Note: the PDK is modified. The flow below ran on ASAP7 with modified .lib files, in which the cells' delays, pin capacitances and power were randomly rescaled. The results are therefore not those of the original ASAP7. The other PDK files (.lef, .gds, wire RC) are unchanged.

**config.mk**
```make
export PLATFORM = asap7
export DESIGN_NAME = score_counter
export DESIGN_NICKNAME = d
export VERILOG_FILES = /design/src/rtl/score_counter.sv
export SDC_FILE = /design/constraint.sdc
export NUM_CORES = 1
export LEC_CHECK = 0
export BUFFER_PORTS_ARGS = -buffer_cell BUFx2_ASAP7_75t_R
export CORE_MARGIN = 1.5
export CORE_UTILIZATION = 59
export CORNER = TC
export CTS_BUF_LIST = BUFx8_ASAP7_75t_R
export DETAILED_ROUTE_END_ITERATION = 10
export GPL_TIMING_DRIVEN = 0
export PLACE_DENSITY = 0.86
export SLEW_MARGIN = 20
export SYNTH_ARGS = -nofsm -noshare
export SYNTH_HDL_FRONTEND = slang
export SYNTH_SLANG_ARGS = --single-unit
export TC_NLDM_LIB_FILES = /design/modified/asap7sc7p5t_AO_RVT_TT_nldm_211120.lib /design/modified/asap7sc7p5t_INVBUF_RVT_TT_nldm_220122.lib /design/modified/asap7sc7p5t_OA_RVT_TT_nldm_211120.lib /design/modified/asap7sc7p5t_SIMPLE_RVT_TT_nldm_211120.lib /design/modified/asap7sc7p5t_SEQ_RVT_TT_nldm_220123.lib
```
**constraint.sdc**
```tcl
# times in ps, capacitances in fF
create_clock -name clk_1khz -period 505 [get_ports clk_1khz]
set_input_delay 101 -clock clk_1khz [delete_from_list [all_inputs] [get_ports clk_1khz]]
set_output_delay 101 -clock clk_1khz [all_outputs]
set_load 2 [all_outputs]
```
**src/rtl/score_counter.sv**
```systemverilog
// score_counter
//   Two-digit BCD score register fed by the pushbutton processor. Rising
//   edges on count_up_i / count_down_i step the score within 0..MAX_SCORE.
//   The BCD digits are counted directly rather than converted from binary.
//
//   Parameter:
//     MAX_SCORE     upper score bound, 1..99 (default 99)
//   Ports:
//     clk_1khz      system clock
//     rst_i         synchronous active-high reset
//     count_up_i    increment request (level or pulse, edge-detected)
//     count_down_i  decrement request (level or pulse, edge-detected)
//     score_o       binary score
//     ones_o        BCD ones digit
//     tens_o        BCD tens digit
//     changed_o     one-cycle pulse on every actual score change
//     at_max_o      high while score_o == MAX_SCORE
//     at_min_o      high while score_o == 0
//   Build option:
//     SCORE_WRAP_EN defined -> wrap-around at the limits (up at MAX -> 0,
//                   down at 0 -> MAX); undefined -> saturate at the limits.
module score_counter #(
  parameter int unsigned MAX_SCORE = 99
) (
  input  logic       clk_1khz,
  input  logic       rst_i,
  input  logic       count_up_i,
  input  logic       count_down_i,
  output logic [6:0] score_o,
  output logic [3:0] ones_o,
  output logic [3:0] tens_o,
  output logic       changed_o,
  output logic       at_max_o,
  output logic       at_min_o
);

  localparam logic [6:0] MAX7 = 7'(MAX_SCORE);
`ifdef SCORE_WRAP_EN
  localparam logic [3:0] MAX_TENS = 4'(MAX_SCORE / 10);
  localparam logic [3:0] MAX_ONES = 4'(MAX_SCORE % 10);
`endif

  logic       up_q, up_d;
  logic       dn_q, dn_d;
  logic [6:0] score_q, score_d;
  logic [3:0] ones_q, ones_d;
  logic [3:0] tens_q, tens_d;
  logic       changed_q, changed_d;
  logic       at_max_q, at_max_d;
  logic       at_min_q, at_min_d;
  logic       up_evt, dn_evt;

  always_comb begin
    up_evt    = count_up_i & ~up_q;
    dn_evt    = count_down_i & ~dn_q;
    up_d      = count_up_i;
    dn_d      = count_down_i;
    score_d   = score_q;
    ones_d    = ones_q;
    tens_d    = tens_q;
    changed_d = 1'b0;

    // Coincident up and down edges cancel out.
    if (up_evt && !dn_evt) begin
      if (score_q == MAX7) begin
`ifdef SCORE_WRAP_EN
        score_d   = '0;
        ones_d    = '0;
        tens_d    = '0;
        changed_d = 1'b1;
`endif
      end else begin
        score_d   = score_q + 7'd1;
        changed_d = 1'b1;
        if (ones_q == 4'd9) begin
          ones_d = '0;
          tens_d = tens_q + 4'd1;
        end else begin
          ones_d = ones_q + 4'd1;
        end
      end
    end else if (dn_evt && !up_evt) begin
      if (score_q == '0) begin
`ifdef SCORE_WRAP_EN
        score_d   = MAX7;
        ones_d    = MAX_ONES;
        tens_d    = MAX_TENS;
        changed_d = 1'b1;
`endif
      end else begin
        score_d   = score_q - 7'd1;
        changed_d = 1'b1;
        if (ones_q == '0) begin
          ones_d = 4'd9;
          tens_d = tens_q - 4'd1;
        end else begin
          ones_d = ones_q - 4'd1;
        end
      end
    end

    // Flags are derived from the next score so they register alongside it.
    at_max_d = (score_d == MAX7);
    at_min_d = (score_d == '0);
  end

  always_ff @(posedge clk_1khz) begin
    if (rst_i) begin
      // Edge history starts high so an input already asserted at release is ignored.
      up_q      <= 1'b1;
      dn_q      <= 1'b1;
      score_q   <= '0;
      ones_q    <= '0;
      tens_q    <= '0;
      changed_q <= 1'b0;
      at_max_q  <= 1'b0;
      at_min_q  <= 1'b1;
    end else begin
      up_q      <= up_d;
      dn_q      <= dn_d;
      score_q   <= score_d;
      ones_q    <= ones_d;
      tens_q    <= tens_d;
      changed_q <= changed_d;
      at_max_q  <= at_max_d;
      at_min_q  <= at_min_d;
    end
  end

  assign score_o   = score_q;
  assign ones_o    = ones_q;
  assign tens_o    = tens_q;
  assign changed_o = changed_q;
  assign at_max_o  = at_max_q;
  assign at_min_o  = at_min_q;

endmodule

```
**asap7_excerpts/config.mk**
```make
# Excerpt of asap7/config.mk
# A value set with ?= is a default, which the design's own settings replace.
export DONT_USE_CELLS          = *x1p*_ASAP7* *xp*_ASAP7*
export DONT_USE_CELLS          += SDF* ICG*
export IO_PLACER_H             ?= M4
export IO_PLACER_V             ?= M5
export MIN_ROUTING_LAYER       ?= M2
export MIN_CLK_ROUTING_LAYER   ?= M4
export MAX_ROUTING_LAYER       ?= M7
```
**asap7_excerpts/tech.lef**
```lef
# Excerpt of asap7/lef/asap7_tech_1x_201209.lef
LAYER M1
  TYPE ROUTING ;
  DIRECTION VERTICAL ;
  PITCH 0.036 ;
  WIDTH 0.018 ;
END M1
LAYER M2
  TYPE ROUTING ;
  DIRECTION HORIZONTAL ;
  WIDTH 0.018 ;
  PITCH 0.045 0.036 ;
END M2
LAYER M3
  TYPE ROUTING ;
  DIRECTION VERTICAL ;
  PITCH 0.036 ;
  WIDTH 0.018 ;
END M3
LAYER M4
  TYPE ROUTING ;
  DIRECTION HORIZONTAL ;
  PITCH 0.048 ;
  WIDTH 0.024 ;
END M4
LAYER M5
  TYPE ROUTING ;
  DIRECTION VERTICAL ;
  PITCH 0.048 ;
  WIDTH 0.024 ;
END M5
LAYER M6
  TYPE ROUTING ;
  DIRECTION HORIZONTAL ;
  PITCH 0.064 ;
  WIDTH 0.032 ;
END M6
LAYER M7
  TYPE ROUTING ;
  DIRECTION VERTICAL ;
  PITCH 0.064 ;
  WIDTH 0.032 ;
  TYPE ROUTING ;
  DIRECTION VERTICAL ;
END M7
# Excerpt of asap7/lef/asap7sc7p5t_28_R_1x_220121a.lef
SITE asap7sc7p5t
  CLASS CORE ;
  SIZE 0.054 BY 0.270 ;
END asap7sc7p5t
```
**asap7_excerpts/setRC.tcl**
```tcl
# Excerpt of asap7/setRC.tcl
# kohm/um and fF/um, for estimates until the routed wires are extracted.
set_layer_rc -layer M2 -resistance 4.62311E-02 -capacitance 1.84542E-01
set_layer_rc -layer M3 -resistance 3.63251E-02 -capacitance 1.53955E-01
set_layer_rc -layer M4 -resistance 2.03083E-02 -capacitance 1.89434E-01
set_layer_rc -layer M5 -resistance 1.93005E-02 -capacitance 1.71593E-01
set_layer_rc -layer M6 -resistance 1.18619E-02 -capacitance 1.76146E-01
set_layer_rc -layer M7 -resistance 1.25311E-02 -capacitance 1.47030E-01
set_wire_rc -signal -resistance 3.23151E-02 -capacitance 1.73323E-01
set_wire_rc -clock -resistance 5.13971E-02 -capacitance 1.44549E-01
```
**asap7_excerpts/modified/cells.lib**
```liberty
/* modified .lib (not the original values) */
/* Excerpt of the modified library that the flow read. Cells: for some kinds of gate, the type with
   the most instances after synthesis (run 1). Some cells of the worst setup path after synthesis
   (run 1) are included. Delay tables are given for some arcs of that path, cut to the rows and
   columns near its slews and loads. Where several tables fit an arc's edges, the slowest sets its
   delay; tables that set no delay on this path are left out. Further tables are examples, with
   their first few index points only. All files have the units and conditions of the first. Other
   cells, attributes and tables are omitted. */
/* /design/modified/asap7sc7p5t_AO_RVT_TT_nldm_211120.lib (modified) */
library (asap7sc7p5t_AO_RVT_TT_nldm_211120) {
  delay_model : table_lookup;
  capacitive_load_unit (1,ff);
  leakage_power_unit : "1pW";
  time_unit : "1ps";
  voltage_unit : "1V";
  nom_voltage : 0.7;
  lu_table_template (delay_template_7x7_x1) {
    variable_1 : input_net_transition;
    variable_2 : total_output_net_capacitance;
  }
  power_lut_template (power_template_7x7_x1) {
    variable_1 : input_transition_time;
    variable_2 : total_output_net_capacitance;
  }
  cell (AO21x1_ASAP7_75t_R) {
    area : 0.08748;
    leakage_power () {
      value : 72.7998;
    }
    pin (Y) {
      direction : output;
      function : "(A1 * A2) + (B)";
      max_capacitance : 46.08;
      timing () {
        related_pin : "A1";
        timing_sense : positive_unate;
        timing_type : combinational;
        cell_rise (delay_template_7x7_x1) {
          index_1 ("5, 10");
          index_2 ("0.72, 1.44, 2.88");
          values ( \
            "22.0453, 26.3723, 34.2348", \
            "23.5102, 27.835, 35.6903" \
          );
        }
      }
      internal_power () {
        related_pin : "B";
        when : "(!A1 * !A2)";
        rise_power (power_template_7x7_x1) {
          index_1 ("5, 10, 20");
          index_2 ("0.72, 1.44");
          values ( \
            "0.0869219, 0.0904084", \
            "0.0833443, 0.0866338", \
            "0.079839, 0.0826113" \
          );
        }
      }
    }
    pin (A1) {
      direction : input;
      capacitance : 0.539344;
      rise_capacitance : 0.539344;
      fall_capacitance : 0.531055;
    }
    pin (A2) {
      direction : input;
      capacitance : 0.552919;
      rise_capacitance : 0.552919;
      fall_capacitance : 0.552522;
    }
    pin (B) {
      direction : input;
      capacitance : 0.553615;
      rise_capacitance : 0.547575;
      fall_capacitance : 0.553615;
    }
  }
}
/* /design/modified/asap7sc7p5t_INVBUF_RVT_TT_nldm_220122.lib (modified) */
library (asap7sc7p5t_INVBUF_RVT_TT_nldm_211120) {
  lu_table_template (delay_template_7x7_x1) {
    variable_1 : input_net_transition;
    variable_2 : total_output_net_capacitance;
  }
  cell (BUFx2_ASAP7_75t_R) {
    area : 0.0729;
    leakage_power () {
      value : 118.691;
    }
    pin (Y) {
      direction : output;
      function : "A";
      max_capacitance : 92.16;
      timing () {
        related_pin : "A";
        timing_sense : positive_unate;
        timing_type : combinational;
        cell_rise (delay_template_7x7_x1) {
          index_1 ("5, 10, 20");
          index_2 ("1.44, 2.88");
          values ( \
            "20.2241, 24.1837", \
            "22.3471, 26.2235", \
            "26.2051, 30.1077" \
          );
        }
      }
    }
    pin (A) {
      direction : input;
      capacitance : 0.550307;
      rise_capacitance : 0.550307;
      fall_capacitance : 0.550257;
    }
  }
  cell (INVx1_ASAP7_75t_R) {
    area : 0.04374;
    leakage_power () {
      value : 33.2532;
    }
    pin (Y) {
      direction : output;
      function : "!A";
      max_capacitance : 46.08;
      timing () {
        related_pin : "A";
        timing_sense : negative_unate;
        timing_type : combinational;
        cell_fall (delay_template_7x7_x1) {
          index_1 ("40, 80");
          index_2 ("0.72, 1.44, 2.88");
          values ( \
            "25.2111, 33.8629, 46.7081", \
            "32.9793, 45.064, 63.0735" \
          );
        }
      }
    }
    pin (A) {
      direction : input;
      capacitance : 0.471145;
      rise_capacitance : 0.471145;
      fall_capacitance : 0.470932;
    }
  }
}
/* /design/modified/asap7sc7p5t_OA_RVT_TT_nldm_211120.lib (modified) */
library (asap7sc7p5t_OA_RVT_TT_nldm_211120) {
  lu_table_template (delay_template_7x7_x1) {
    variable_1 : input_net_transition;
    variable_2 : total_output_net_capacitance;
  }
  cell (OA211x2_ASAP7_75t_R) {
    area : 0.11664;
    pin (Y) {
      direction : output;
      function : "(A1 * B * C) + (A2 * B * C)";
      max_capacitance : 92.16;
      timing () {
        related_pin : "B";
        timing_sense : positive_unate;
        timing_type : combinational;
        when : "(A1 * !A2 * C)";
        cell_rise (delay_template_7x7_x1) {
          index_1 ("20, 40, 80");
          index_2 ("1.44, 2.88");
          values ( \
            "43.0775, 48.9149", \
            "49.738, 55.4678", \
            "59.1162, 65.1365" \
          );
        }
      }
    }
    pin (A1) {
      direction : input;
      capacitance : 0.405116;
      rise_capacitance : 0.400992;
      fall_capacitance : 0.405116;
    }
    pin (A2) {
      direction : input;
      capacitance : 0.429034;
      rise_capacitance : 0.42882;
      fall_capacitance : 0.429034;
    }
    pin (B) {
      direction : input;
      capacitance : 0.326864;
      rise_capacitance : 0.326864;
      fall_capacitance : 0.321666;
    }
    pin (C) {
      direction : input;
      capacitance : 0.335697;
      rise_capacitance : 0.335697;
      fall_capacitance : 0.32856;
    }
  }
  cell (OA21x2_ASAP7_75t_R) {
    area : 0.10206;
    leakage_power () {
      value : 170.709;
    }
    pin (Y) {
      direction : output;
      function : "(A1 * B) + (A2 * B)";
      max_capacitance : 92.16;
    }
    pin (A1) {
      direction : input;
      capacitance : 0.460388;
      rise_capacitance : 0.45413;
      fall_capacitance : 0.460388;
    }
    pin (A2) {
      direction : input;
      capacitance : 0.48546;
      rise_capacitance : 0.484657;
      fall_capacitance : 0.48546;
    }
    pin (B) {
      direction : input;
      capacitance : 0.475303;
      rise_capacitance : 0.475303;
      fall_capacitance : 0.469042;
    }
  }
}
/* /design/modified/asap7sc7p5t_SIMPLE_RVT_TT_nldm_211120.lib (modified) */
library (asap7sc7p5t_SIMPLE_RVT_TT_nldm_211120) {
  lu_table_template (delay_template_7x7_x1) {
    variable_1 : input_net_transition;
    variable_2 : total_output_net_capacitance;
  }
  power_lut_template (power_template_7x7_x1) {
    variable_1 : input_transition_time;
    variable_2 : total_output_net_capacitance;
  }
  cell (AND2x2_ASAP7_75t_R) {
    area : 0.08748;
    pin (Y) {
      direction : output;
      function : "(A * B)";
      max_capacitance : 92.16;
      timing () {
        related_pin : "B";
        timing_sense : positive_unate;
        timing_type : combinational;
        cell_rise (delay_template_7x7_x1) {
          index_1 ("5, 10, 20, 40");
          index_2 ("1.44, 2.88, 5.76, 11.52");
          values ( \
            "28.6934, 34.0396, 43.353, 60.7214", \
            "31.1422, 36.4782, 45.7585, 63.1723", \
            "35.6533, 40.95, 50.2578, 67.6507", \
            "43.1947, 48.6208, 58.0358, 75.3665" \
          );
        }
      }
    }
    pin (A) {
      direction : input;
      capacitance : 0.401161;
      rise_capacitance : 0.401161;
      fall_capacitance : 0.390185;
    }
    pin (B) {
      direction : input;
      capacitance : 0.436847;
      rise_capacitance : 0.436601;
      fall_capacitance : 0.436847;
    }
  }
  cell (AND3x1_ASAP7_75t_R) {
    area : 0.08748;
    leakage_power () {
      value : 87.6612;
    }
    pin (Y) {
      direction : output;
      function : "(A * B * C)";
      max_capacitance : 46.08;
    }
    pin (A) {
      direction : input;
      capacitance : 0.489497;
      rise_capacitance : 0.488955;
      fall_capacitance : 0.489497;
    }
    pin (B) {
      direction : input;
      capacitance : 0.459002;
      rise_capacitance : 0.459002;
      fall_capacitance : 0.449114;
    }
    pin (C) {
      direction : input;
      capacitance : 0.458401;
      rise_capacitance : 0.458401;
      fall_capacitance : 0.4476;
    }
  }
  cell (FAx1_ASAP7_75t_R) {
    area : 0.20412;
    leakage_power () {
      value : 133.679;
    }
    pin (CON) {
      direction : output;
      function : "(!A * !B) + (!A * !CI) + (!B * !CI)";
      max_capacitance : 46.08;
    }
    pin (SN) {
      direction : output;
      function : "(A * B * !CI) + (A * !B * CI) + (!A * B * CI) + (!A * !B * !CI)";
      max_capacitance : 46.08;
      timing () {
        related_pin : "CON";
        timing_sense : negative_unate;
        timing_type : combinational_fall;
        when : "(A * B * !CI)";
        cell_fall (delay_template_7x7_x1) {
          index_1 ("40, 80");
          index_2 ("0.72, 1.44");
          values ( \
            "18.4695, 23.4063", \
            "24.0595, 30.8538" \
          );
        }
      }
    }
    pin (A) {
      direction : input;
      capacitance : 1.55292;
      rise_capacitance : 1.5498;
      fall_capacitance : 1.55292;
    }
    pin (B) {
      direction : input;
      capacitance : 1.6972;
      rise_capacitance : 1.69648;
      fall_capacitance : 1.6972;
    }
    pin (CI) {
      direction : input;
      capacitance : 1.27029;
      rise_capacitance : 1.26845;
      fall_capacitance : 1.27029;
    }
  }
  cell (NAND2x1_ASAP7_75t_R) {
    area : 0.08748;
    leakage_power () {
      value : 58.3907;
    }
    pin (Y) {
      direction : output;
      function : "(!A) + (!B)";
      max_capacitance : 46.08;
      timing () {
        related_pin : "A";
        timing_sense : negative_unate;
        timing_type : combinational;
        cell_rise (delay_template_7x7_x1) {
          index_1 ("20, 40");
          index_2 ("0.72, 1.44");
          values ( \
            "21.8935, 26.0688", \
            "29.6508, 35.1952" \
          );
        }
      }
    }
    pin (A) {
      direction : input;
      capacitance : 0.722834;
      rise_capacitance : 0.722834;
      fall_capacitance : 0.696399;
    }
    pin (B) {
      direction : input;
      capacitance : 0.722942;
      rise_capacitance : 0.721855;
      fall_capacitance : 0.722942;
    }
  }
  cell (NOR2x1_ASAP7_75t_R) {
    area : 0.08748;
    leakage_power () {
      value : 76.3184;
    }
    pin (Y) {
      direction : output;
      function : "(!A * !B)";
      max_capacitance : 46.08;
      timing () {
        related_pin : "A";
        timing_sense : negative_unate;
        timing_type : combinational;
        cell_rise (delay_template_7x7_x1) {
          index_1 ("5, 10, 20");
          index_2 ("0.72, 1.44");
          values ( \
            "16.1433, 21.0234", \
            "18.7586, 23.6773", \
            "22.9111, 28.3842" \
          );
        }
      }
      internal_power () {
        related_pin : "B";
        rise_power (power_template_7x7_x1) {
          index_1 ("5, 10");
          index_2 ("0.72, 1.44");
          values ( \
            "0.2258, 0.230225", \
            "0.218641, 0.225451" \
          );
        }
      }
    }
    pin (A) {
      direction : input;
      capacitance : 0.931265;
      rise_capacitance : 0.896281;
      fall_capacitance : 0.931265;
    }
    pin (B) {
      direction : input;
      capacitance : 0.945977;
      rise_capacitance : 0.945977;
      fall_capacitance : 0.94368;
    }
  }
  cell (OR2x2_ASAP7_75t_R) {
    area : 0.08748;
    leakage_power () {
      value : 90.1116;
    }
    pin (Y) {
      direction : output;
      function : "(A) + (B)";
      max_capacitance : 92.16;
      timing () {
        related_pin : "A";
        timing_sense : positive_unate;
        timing_type : combinational;
        cell_rise (delay_template_7x7_x1) {
          index_1 ("5, 10");
          index_2 ("1.44, 2.88, 5.76");
          values ( \
            "22.4281, 26.5177, 33.8335", \
            "24.5666, 28.6756, 35.9947" \
          );
        }
      }
    }
    pin (A) {
      direction : input;
      capacitance : 0.430709;
      rise_capacitance : 0.421139;
      fall_capacitance : 0.430709;
    }
    pin (B) {
      direction : input;
      capacitance : 0.442649;
      rise_capacitance : 0.442649;
      fall_capacitance : 0.441625;
    }
  }
  cell (XNOR2x2_ASAP7_75t_R) {
    area : 0.16038;
    leakage_power () {
      value : 158.48;
    }
    pin (Y) {
      direction : output;
      function : "(A * B) + (!A * !B)";
      max_capacitance : 92.16;
      timing () {
        related_pin : "A";
        timing_sense : positive_unate;
        timing_type : combinational;
        when : "B";
        cell_rise (delay_template_7x7_x1) {
          index_1 ("5, 10, 20");
          index_2 ("1.44, 2.88, 5.76");
          values ( \
            "21.8972, 25.5927, 31.939", \
            "23.0518, 26.7467, 33.0943", \
            "25.2998, 28.9825, 35.3065" \
          );
        }
      }
    }
    pin (A) {
      direction : input;
      capacitance : 0.87539;
      rise_capacitance : 0.871554;
      fall_capacitance : 0.87539;
    }
    pin (B) {
      direction : input;
      capacitance : 0.846313;
      rise_capacitance : 0.846313;
      fall_capacitance : 0.752193;
    }
  }
}
/* /design/modified/asap7sc7p5t_SEQ_RVT_TT_nldm_220123.lib (modified) */
library (asap7sc7p5t_SEQ_RVT_TT_nldm_220123) {
  lu_table_template (delay_template_7x7) {
    variable_1 : input_net_transition;
    variable_2 : total_output_net_capacitance;
  }
  power_lut_template (passive_power_template_7x1) {
    variable_1 : input_transition_time;
  }
  cell (DFFHQNx1_ASAP7_75t_R) {
    area : 0.2916;
    leakage_power () {
      value : 142.437;
    }
    pin (QN) {
      direction : output;
      function : "IQN";
      max_capacitance : 46.08;
      timing () {
        related_pin : "CLK";
        timing_sense : non_unate;
        timing_type : rising_edge;
        cell_rise (delay_template_7x7) {
          index_1 ("5, 10, 20");
          index_2 ("0.72, 1.44, 2.88");
          values ( \
            "67.5153, 74.5322, 85.9607", \
            "70.0003, 77.0252, 88.456", \
            "74.6922, 81.7191, 93.1487" \
          );
        }
      }
    }
    pin (CLK) {
      direction : input;
      capacitance : 0.365547;
      rise_capacitance : 0.36534;
      fall_capacitance : 0.365547;
      internal_power () {
        when : "(!D * !QN)";
        fall_power (passive_power_template_7x1) {
          index_1 ("5, 10, 20");
          values ( \
            "0.390209, 0.387875, 0.383864" \
          );
        }
      }
    }
    pin (D) {
      direction : input;
      capacitance : 0.430293;
      rise_capacitance : 0.430293;
      fall_capacitance : 0.427894;
    }
    ff (IQN,IQNN) {
      clocked_on : "CLK";
      next_state : "!D";
    }
  }
}
```
# results with the modified .lib
* The excerpt's cells in the synthesized netlist (run 1) *
cells by type
  library cell      number  area (µm²)
  DFFHQNx1          20      5.832
  INVx1             20      0.875
  NOR2x1            12      1.050
  AO21x1            11      0.962
  AND3x1            9       0.787
  NAND2x1           9       0.787
  AND2x2            8       0.700
  OA21x2            7       0.714
  BUFx2             7       0.510
  XNOR2x2           6       0.962
  OA211x2           6       0.700
  OR2x2             4       0.350
  FAx1              2       0.408
  other types (22)  44      5.249
  total             165     19.887

* Worst setup path after synthesis (run 1), arc by arc *
OpenSTA, ideal clock, no wires.

launch
  path type = in2reg
  arrival at the input port = 101.0 ps

arc by arc
  library cell  arc        edges         input transition (ps)  fanout  output load (fF)  arc delay (ps)
  AND2x2        B to Y     rise to rise  0.0                    6       3.57              33.8
  AND2x2        B to Y     rise to rise  31.3                   4       2.40              43.5
  INVx2         A to Y     rise to fall  24.9                   2       1.01              17.5
  BUFx3         A to Y     fall to fall  17.9                   11      7.43              34.3
  FAx1          CI to CON  fall to rise  25.0                   1       0.47              22.9
  INVx1         A to Y     rise to fall  41.5                   1       1.27              32.2
  FAx1          CI to CON  fall to rise  35.1                   1       0.87              29.5
  FAx1          CON to SN  rise to fall  44.1                   1       0.70              18.9
  NAND2x1       A to Y     fall to rise  35.3                   1       0.33              25.0
  OA211x2       B to Y     rise to rise  23.4                   1       0.55              40.6
  BUFx2         A to Y     rise to rise  17.0                   1       0.43              22.3

end of the path
  arrival = 421.5 ps
  required time = 481.7 ps
  setup slack = 60.1 ps

# results with the modified .lib
==> flow_summary.ini, run 1 <==
[clocking]
cts_resized = 0
max-clock-path-buffers = 2
clock_latency_ps = 53
clk_pin_slew_ps = 16
hold_buffers = 0
cts_made_buffers = 3
cts_sinks = 20
cts_tree = built
cts_setup_buffers = 0
cts_root_buf = BUFx8
h-tree-depth = 1

[sta]
rsz0062_at_grt = false
slew_viol_final = 0
relSlewSlack = 0.7354
fin_crit_sh = 0.8935
layout_min_cycle_time_ps = 451.2
max_slew.worst_pin.slew_ps = 84.68
hold_viol = 0
setup_tns_ps = 0
finalClockSkew_ps = 1.785
max_freq_mhz = 2216
setup_viol = 0

[yosys]
netlist_area_um2 = 19.89
ys_types = 35
yosys_warnings = 1
synth_area_leader_cell = DFFHQNx1
yosys-top-cells-area = DFFHQNx1 (29%), NOR2x1 (5.3%), AO21x1 (4.8%), XNOR2x2 (4.8%), INVx1 (4.4%)
synth-async-reset-ratio = 0
synth_top_area_frac = 0.2933
synth_nets = 171
syn_inst = 165
ys_dominant_reg_cell = DFFHQNx1
synth_commonest_cells = DFFHQNx1 (20), INVx1 (20), NOR2x1 (12)
postSynthAreaPerCell_um2 = 0.1205
ys_ff_latch = 20
yosysSeqAreaShare = 0.2933

[critical_path]
crit_chain = AND3x2 -> AOI211x1 -> AO32x1 -> NOR2x1 -> AND3x1 -> AND4x2
startpoint_type = flop
critPathTopFamily = simple AND/OR/NAND/NOR gates
critPathSlowestCell = DFFHQNx1
cp.depth = 6
r2r-start = score_o[2]
cp-end-kind = flop
crit_start = score_o[2]
cp.arrival_ps = 487
r2r_cells = 6
cp.required_ps = 541
worstPathMaxFanout = 8
max_stage_delay_ps = 106
crit_buf_inv = 0
crit_type = flop to flop

[drt]
drcViolationCount = 0
drtIter0Drc = 44
wl_per_cell_um = 1.509
wirelength_um = 350
vias = 1534
drt_pass1_iterations = 4
antenna_left = 0
viasPerCell = 6.612

[power_and_ir_drop]
power.density_mw_per_mm2 = 4001
total_power_mw = 0.09341
irDropWorstVdd_v = 0.003067
leakage_nw = 17.57

[placed_design]
placed_area_um2 = 22.64
io_buffers = 21
gp_congestion = 0.4998
dpl.hpwl_um = 280.8

[finish]
fill_cells = 174
final_cell_area_um2 = 23.34
nNetsFinal = 197
multi_input_area_um2 = 11.90
area_delta_synth_final_pct = 17.38
seq_area_um2 = 5.832
num_antenna_cells = 0
drive_above_1_share = 0.3947

[global_route]
grt_max_degree = 12
grt_first_pass_wirelength_um = 601
grt_pass1_vias = 1401
gr-usage-all-layers = 0.05783
grt_overflow = 0

[run]
cap_violations = 0

[die]
ios = 22
die_h_um = 8.805
num_rows = 21
coreArea_um2 = 32.76
start_util = 0.6070
die_area_um2 = 77.53
die_w_um = 8.805

[worst_hold_path]
hold_path_class = input port to flop
min_delay_path_depth = 2
hp-start = count_down_i

[run_status]
status = finished, final reports clean
report_power, final:
part / total [mW] / switching, mW / internal [mW]
logic: 0.0273 / 0.0146 / 0.0127
registers: 0.0353 / 0.00106 / 0.0343
clock network: 0.0308 / 0.0129 / 0.0179
cell type report:
cell class | count | area share
plain buffers | 12 | 0.04685
clock buffers | 4 | 0.02998
inverters | 23 | 0.04560
multi-input cells | 110 | 0.5097
flip-flops and latches | 20 | 0.2498
well taps | 42 | 0.05247
repair buffers | 21 | 0.06558
layer usage:
metal  wire, um  track usage  up-vias
M1            -            -      604
M2          136       0.1313      809
M3          167       0.1134      109
M4           37      0.01968       12
M5            8      0.01641        0
M6            0            0        0
M7            0            0        -
logic make-up after synthesis:
logic type               share of synthesized area
buffers and inverters                       0.1085
AO/OA/AOI/OAI                               0.2353
flip-flops                                  0.2933
AND/OR/NAND/NOR                             0.2859
XOR/XNOR                                   0.05645
adder cells (fa/ha/maj)                    0.02053
flip-flops by register name, indices dropped and copies added (netlist names):
name       cells
changed_o      1
dn_q           1
at_min_o       1
at_max_o       1
score_o        7
up_q           1
ones_o         4
tens_o         4
placed cells by master (no fill, tap or decap), drive strengths merged, types with 5 or more instances in the layout:
cell type / instances
AND2: 8
OAI21: 5
BUF: 37
NOR2: 12
DFFHQN: 20
AND3: 10
INV: 23
NAND2: 9
OA21: 7
AO21: 11
AND4: 6
XNOR2: 6
OA211: 6
path summary, 6_finish.rpt:
path | endpoint | slack, ps
max | at_max_o | 54
min | dn_q | 74
max reg2reg | at_max_o | 54
min reg2reg | ones_o[2] | 106
through the flow:
stage          utilization  instances  setup slack [ps]  hold slack (ps)
2_1_floorplan            -        165             60.13            93.89
3_3_place_gp        0.6911        228             24.12            102.7
3_5_place_dp        0.6911        228             11.35            105.1
4_1_cts             0.7125        232             54.94            74.86
5_1_grt             0.7125        232             31.89            74.28
6_report            0.7125        232             53.79            74.49
Note: power is estimated with default switching activity, not from simulation.
==> run 2, diff against run 1 <==
--- a/config.mk
+++ b/config.mk
@@ -5,7 +5,7 @@
 export SDC_FILE = /design/constraint.sdc
 export NUM_CORES = 1
 export LEC_CHECK = 0
-export BUFFER_PORTS_ARGS = -buffer_cell BUFx2_ASAP7_75t_R
+export BUFFER_PORTS_ARGS = -buffer_cell BUFx4_ASAP7_75t_R
 export CORE_MARGIN = 1.5
 export CORE_UTILIZATION = 59
 export CORNER = TC
# results with the modified .lib
==> run 2 against run 1 <==
- clock-buffer cell count unchanged
- setup slack got worse by 4.3 ps
- worst hold slack improved by 4.3 ps
- clock skew decreased by 0.060 ps
- utilization increased by 1.9 points
- sequential share of layout area decreased by 0.64 points
- first-iteration DRC count increased by 11%
- total power increased by 1.3%
- clock power about the same
- sequential cell count unchanged
- critical endpoint unchanged
- routed wire length increased by 2.9%
==> flow_summary.ini, run 2 (synthesis gave the netlist of run 1 again) <==
[sta]
max_slew.worst_pin.slew_ps = 85.49
rsz0062_at_grt = false
slew_viol_final = 0
finalClockSkew_ps = 1.725
max_freq_mhz = 2195
relSlewSlack = 0.7329
setup_tns_ps = 0
setup_viol = 0
layout_min_cycle_time_ps = 455.6
hold_viol = 0
holdWs_ps = 78.81
fin_crit_sh = 0.9021
fin_ws_ps = 49.44

[critical_path]
crit_chain = AND3x2 -> AOI211x1 -> AO32x1 -> NOR2x1 -> AND3x1 -> AND4x2
max_stage_delay_ps = 107
cp-end-kind = flop
cp.arrival_ps = 492
critPathSlowestCell = DFFHQNx1
startpoint_type = flop
worstPathMaxFanout = 8
crit_start = score_o[2]
r2r-start = score_o[2]
crit_buf_inv = 0
crit_type = flop to flop
critPathTopFamily = simple AND/OR/NAND/NOR gates
cp.required_ps = 542

[clocking]
hold_buffers = 0
max-clock-path-buffers = 2
cts_made_buffers = 3
cts_resized = 0
cts_tree = built
cts_setup_buffers = 0
cts_root_buf = BUFx8
cts_sinks = 20
h-tree-depth = 1
clk_pin_slew_ps = 16
clock_latency_ps = 53

[drt]
wl_m3_um = 178
drtIter0Drc = 49
drt-m2-wl_um = 132
vias = 1493
drt_pass1_iterations = 3
viasPerCell = 6.435
wl_m4_um = 38
wirelength_um = 360
antenna_left = 0
drcViolationCount = 0
wl_per_cell_um = 1.552

[finish]
multi_input_area_um2 = 11.90
seq_area_um2 = 5.832
largest_reg_flops = 7
layout_common_cells = BUFx4 (21), INVx1 (20), DFFHQNx1 (20)
fill_cells = 180
area_delta_synth_final_pct = 20.46
instances_no_fill = 232
final_cell_area_um2 = 23.95
utilization = 0.7312
final_common_cell = BUFx4
drive_above_1_share = 0.3947
num_antenna_cells = 0
nNetsFinal = 197

[die]
die_area_um2 = 77.53
coreArea_um2 = 32.76
start_util = 0.6070
num_rows = 21
die_h_um = 8.805
ios = 22
die_w_um = 8.805

[placed_design]
gp_congestion = 0.4966
placed_area_um2 = 23.26
dpl.hpwl_um = 280.8
io_buffers = 21
dpl.cell_count = 228
pre_cts_slack_ps = 6.742

[global_route]
gr-usage-all-layers = 0.05866
grt_pass1_vias = 1413
grt_first_pass_wirelength_um = 605
grt_max_degree = 12
grt_overflow = 0

[run]
cap_violations = 0

[power_and_ir_drop]
power.density_mw_per_mm2 = 3949
irDropWorstVdd_v = 0.003041
leakage_nw = 19.10
total_power_mw = 0.09461

[worst_hold_path]
hp-start = rst_i
hold_path_class = input port to flop

[run_status]
status = finished, final reports clean
[run 2: cell types whose count changed in the layout (fill, tap and decap cells not counted)]
cell,previous run,this run
BUFx2,28,7
BUFx4,0,21
[run 2: worst paths after layout]
check | slack (ps) | endpoint | cells after the start
max | 49 | at_max_o | 6
min | 79 | ones_o[2] | 2
max reg2reg | 49 | at_max_o | 6
min reg2reg | 105 | ones_o[3] | 2
[run 2: layer usage]
layer / track usage / vias to the layer above / part of all wire
M3: 0.1195 / 92 / 0.49
M6: 0 / 0 / 0
M4: 0.02021 / 12 / 0.11
M7: 0 / - / 0
M5: 0.01751 / 0 / 0.025
M1: - / 604 / -
M2: 0.1271 / 785 / 0.37
[run 2: area by class of cell]
type | count | area share
Clock buffer | 4 | 0.02921
Inverter | 23 | 0.04443
Buffer | 12 | 0.04565
Tap cell | 42 | 0.05113
Multi-Input combinational cell | 110 | 0.4967
Sequential cell | 20 | 0.2435
Timing Repair Buffer | 21 | 0.08947
[run 2: power by group]
part	internal (mW)	switching [mW]	leakage [nW]	total, mW
registers	0.0342	0.00107	2.74	0.0353
logic	0.0137	0.0146	15.5	0.0284
clock network	0.0179	0.0130	0.831	0.0309
total	0.0659	0.0287	19.1	0.0946
==> run 3, diff against run 2 <==
--- a/config.mk
+++ b/config.mk
@@ -7,12 +7,12 @@
 export LEC_CHECK = 0
 export BUFFER_PORTS_ARGS = -buffer_cell BUFx4_ASAP7_75t_R
 export CORE_MARGIN = 1.5
-export CORE_UTILIZATION = 59
+export CORE_UTILIZATION = 60
 export CORNER = TC
 export CTS_BUF_LIST = BUFx8_ASAP7_75t_R
 export DETAILED_ROUTE_END_ITERATION = 10
 export GPL_TIMING_DRIVEN = 0
-export PLACE_DENSITY = 0.86
+export PLACE_DENSITY = 0.87
 export SLEW_MARGIN = 20
 export SYNTH_ARGS = -nofsm -noshare
 export SYNTH_HDL_FRONTEND = slang
==> constraint.sdc (replaced) <==
# times in ps, capacitances in fF
create_clock -name clk_1khz -period 540 [get_ports clk_1khz]
set_input_delay 108 -clock clk_1khz [delete_from_list [all_inputs] [get_ports clk_1khz]]
set_output_delay 108 -clock clk_1khz [all_outputs]
set_load 2 [all_outputs]
# results with the modified .lib
==> run 3 against run 2 <==
- via count fell by 0.94%
- fmax rose by 0.19%
- setup slack improved by 36 ps
- clock skew is 0.18 ps lower
- total power is 9.5% lower
- die area decreased by 1.1%
- routed wire length down 1.7%
- clock power is 16% lower
- critical path depth is the same
- sequential share of layout area increased by 0.16 points
- utilization rose by 3.9 points
==> flow_summary.ini, run 3 (synthesis gave the netlist of run 1 again) <==
[drt]
drcViolationCount = 0
drtIter0Drc = 29
vias = 1479
antenna_left = 0
viasPerCell = 6.430
wirelength_um = 354
drt_pass1_iterations = 4
wl_per_cell_um = 1.539

[power_and_ir_drop]
pwr-share-comb = 0.310
switching_share = 0.3222
p_seq_frac = 0.385
power.density_mw_per_mm2 = 3598
irDropWorstVdd_v = 0.002326
leakage_nw = 18.95
power.switching_mw = 0.02759
p_int_mw = 0.05801
clkPwrFrac = 0.305

[sta]
relSlewSlack = 0.7382
layout_min_cycle_time_ps = 454.7
hold_viol = 0
max_freq_mhz = 2199
max_slew.worst_pin.slew_ps = 83.77
slew_viol_final = 0
fin_crit_sh = 0.8420
finalClockSkew_ps = 1.547
setup_viol = 0
rsz0062_at_grt = false
setup_tns_ps = 0
fin_ws_ps = 85.32

[finish]
layout_common_cells = BUFx4 (21), INVx1 (20), DFFHQNx1 (20)
area_delta_synth_final_pct = 19.65
largest_reg_flops = 7
drive_above_1_share = 0.3947
num_antenna_cells = 0
utilization = 0.7698
final_common_cell = BUFx4
final_cell_area_um2 = 23.79
fill_cells = 155
nNetsFinal = 197

[run]
cap_violations = 0

[clocking]
clk_pin_slew_ps = 17
max-clock-path-buffers = 2
h-tree-depth = 1
cts_sinks = 20
clock_latency_ps = 53
cts_resized = 0
hold_buffers = 0
cts_made_buffers = 3
cts_tree = built
cts_setup_buffers = 0
cts_root_buf = BUFx8

[die]
die_h_um = 8.757
die_area_um2 = 76.69
ios = 22
coreArea_um2 = 30.91
start_util = 0.6434
die_w_um = 8.757
num_rows = 20

[placed_design]
gp_congestion = 0.5218
io_buffers = 21
pre_cts_slack_ps = 36.48
placed_area_um2 = 23.20
dpl.hpwl_um = 284.8

[worst_hold_path]
hold_path_class = input port to flop
worstHoldEndpoint = ones_o[2]
hp-start = rst_i
min_delay_path_depth = 2

[critical_path]
r2r-start = score_o[2]
cp.required_ps = 577
worstPathMaxFanout = 8
r2r_slack_ps = 85
cp-end-kind = flop
cp.arrival_ps = 491
crit_chain = AND3x2 -> AOI211x1 -> AO32x1 -> NOR2x1 -> AND3x1 -> AND4x2
max_stage_delay_ps = 106
critPathSlowestCell = DFFHQNx1
crit_buf_inv = 0
r2r_cells = 6
startpoint_type = flop
critPathTopFamily = simple AND/OR/NAND/NOR gates
reg2reg_to = at_max_o
crit_type = flop to flop

[run_status]
status = finished, final reports clean

[global_route]
grt_pass1_vias = 1445
gr-usage-all-layers = 0.05882
grt_max_degree = 13
grt_overflow = 0
grt_first_pass_wirelength_um = 611
## run 3: changes by cell type in the layout (fill, tap and decap cells not counted)
cell,change
BUFx8,-1
INVx3,+1
## run 3: through the flow
stage | std cells | hold slack (ps) | total power, mW
3_5_place_dp | 226 | 104.1 | 0.06050
4_1_cts | 230 | 80.08 | 0.08593
5_1_grt | 230 | 82.36 | 0.08854
2_1_floorplan | 165 | 93.89 | 0.05540
3_3_place_gp | 226 | 100.3 | 0.06004
6_report | 230 | 79.46 | 0.08562
## run 3: power groups by stage
stage / Combinational, mW / Clock [mW] / Sequential (mW)
detailed placement: 0.0265 / 0 / 0.0340
CTS: 0.0266 / 0.0263 / 0.0330
global placement: 0.0261 / 0 / 0.0340
finish: 0.0265 / 0.0261 / 0.0330
floorplan: 0.0215 / 0 / 0.0339
global route: 0.0279 / 0.0276 / 0.0331
## run 3: final cells by class
cell class	instances	area [um^2]	area share
Clock inverter	1	0.07290	0.003064
Timing Repair Buffer	21	2.143	0.09007
Tap cell	40	1.166	0.04902
Buffer	12	1.094	0.04596
Inverter	23	1.064	0.04473
Clock buffer	3	0.5249	0.02206
Multi-Input combinational cell	110	11.90	0.5000
Sequential cell	20	5.832	0.2451
## run 3: how the worst max path moves through the flow
stage,startpoint,to,cells after the start
3_5_place_dp,count_up_i,tens_o[2],11
5_1_grt,dn_q,tens_o[2],10
2_1_floorplan,count_up_i,tens_o[2],10
6_report,score_o[2],at_max_o,6
4_1_cts,score_o[2],at_max_o,6
3_3_place_gp,count_up_i,tens_o[2],11
## run 3: metal layers
metal  up-vias  GRT usage  wire, um
M7           -          0         0
M6           0          0         0
M5           0    0.01695        10
M4          18    0.02074        37
M3          86     0.1228       170
M2         771     0.1249       135
M1         604          -         -
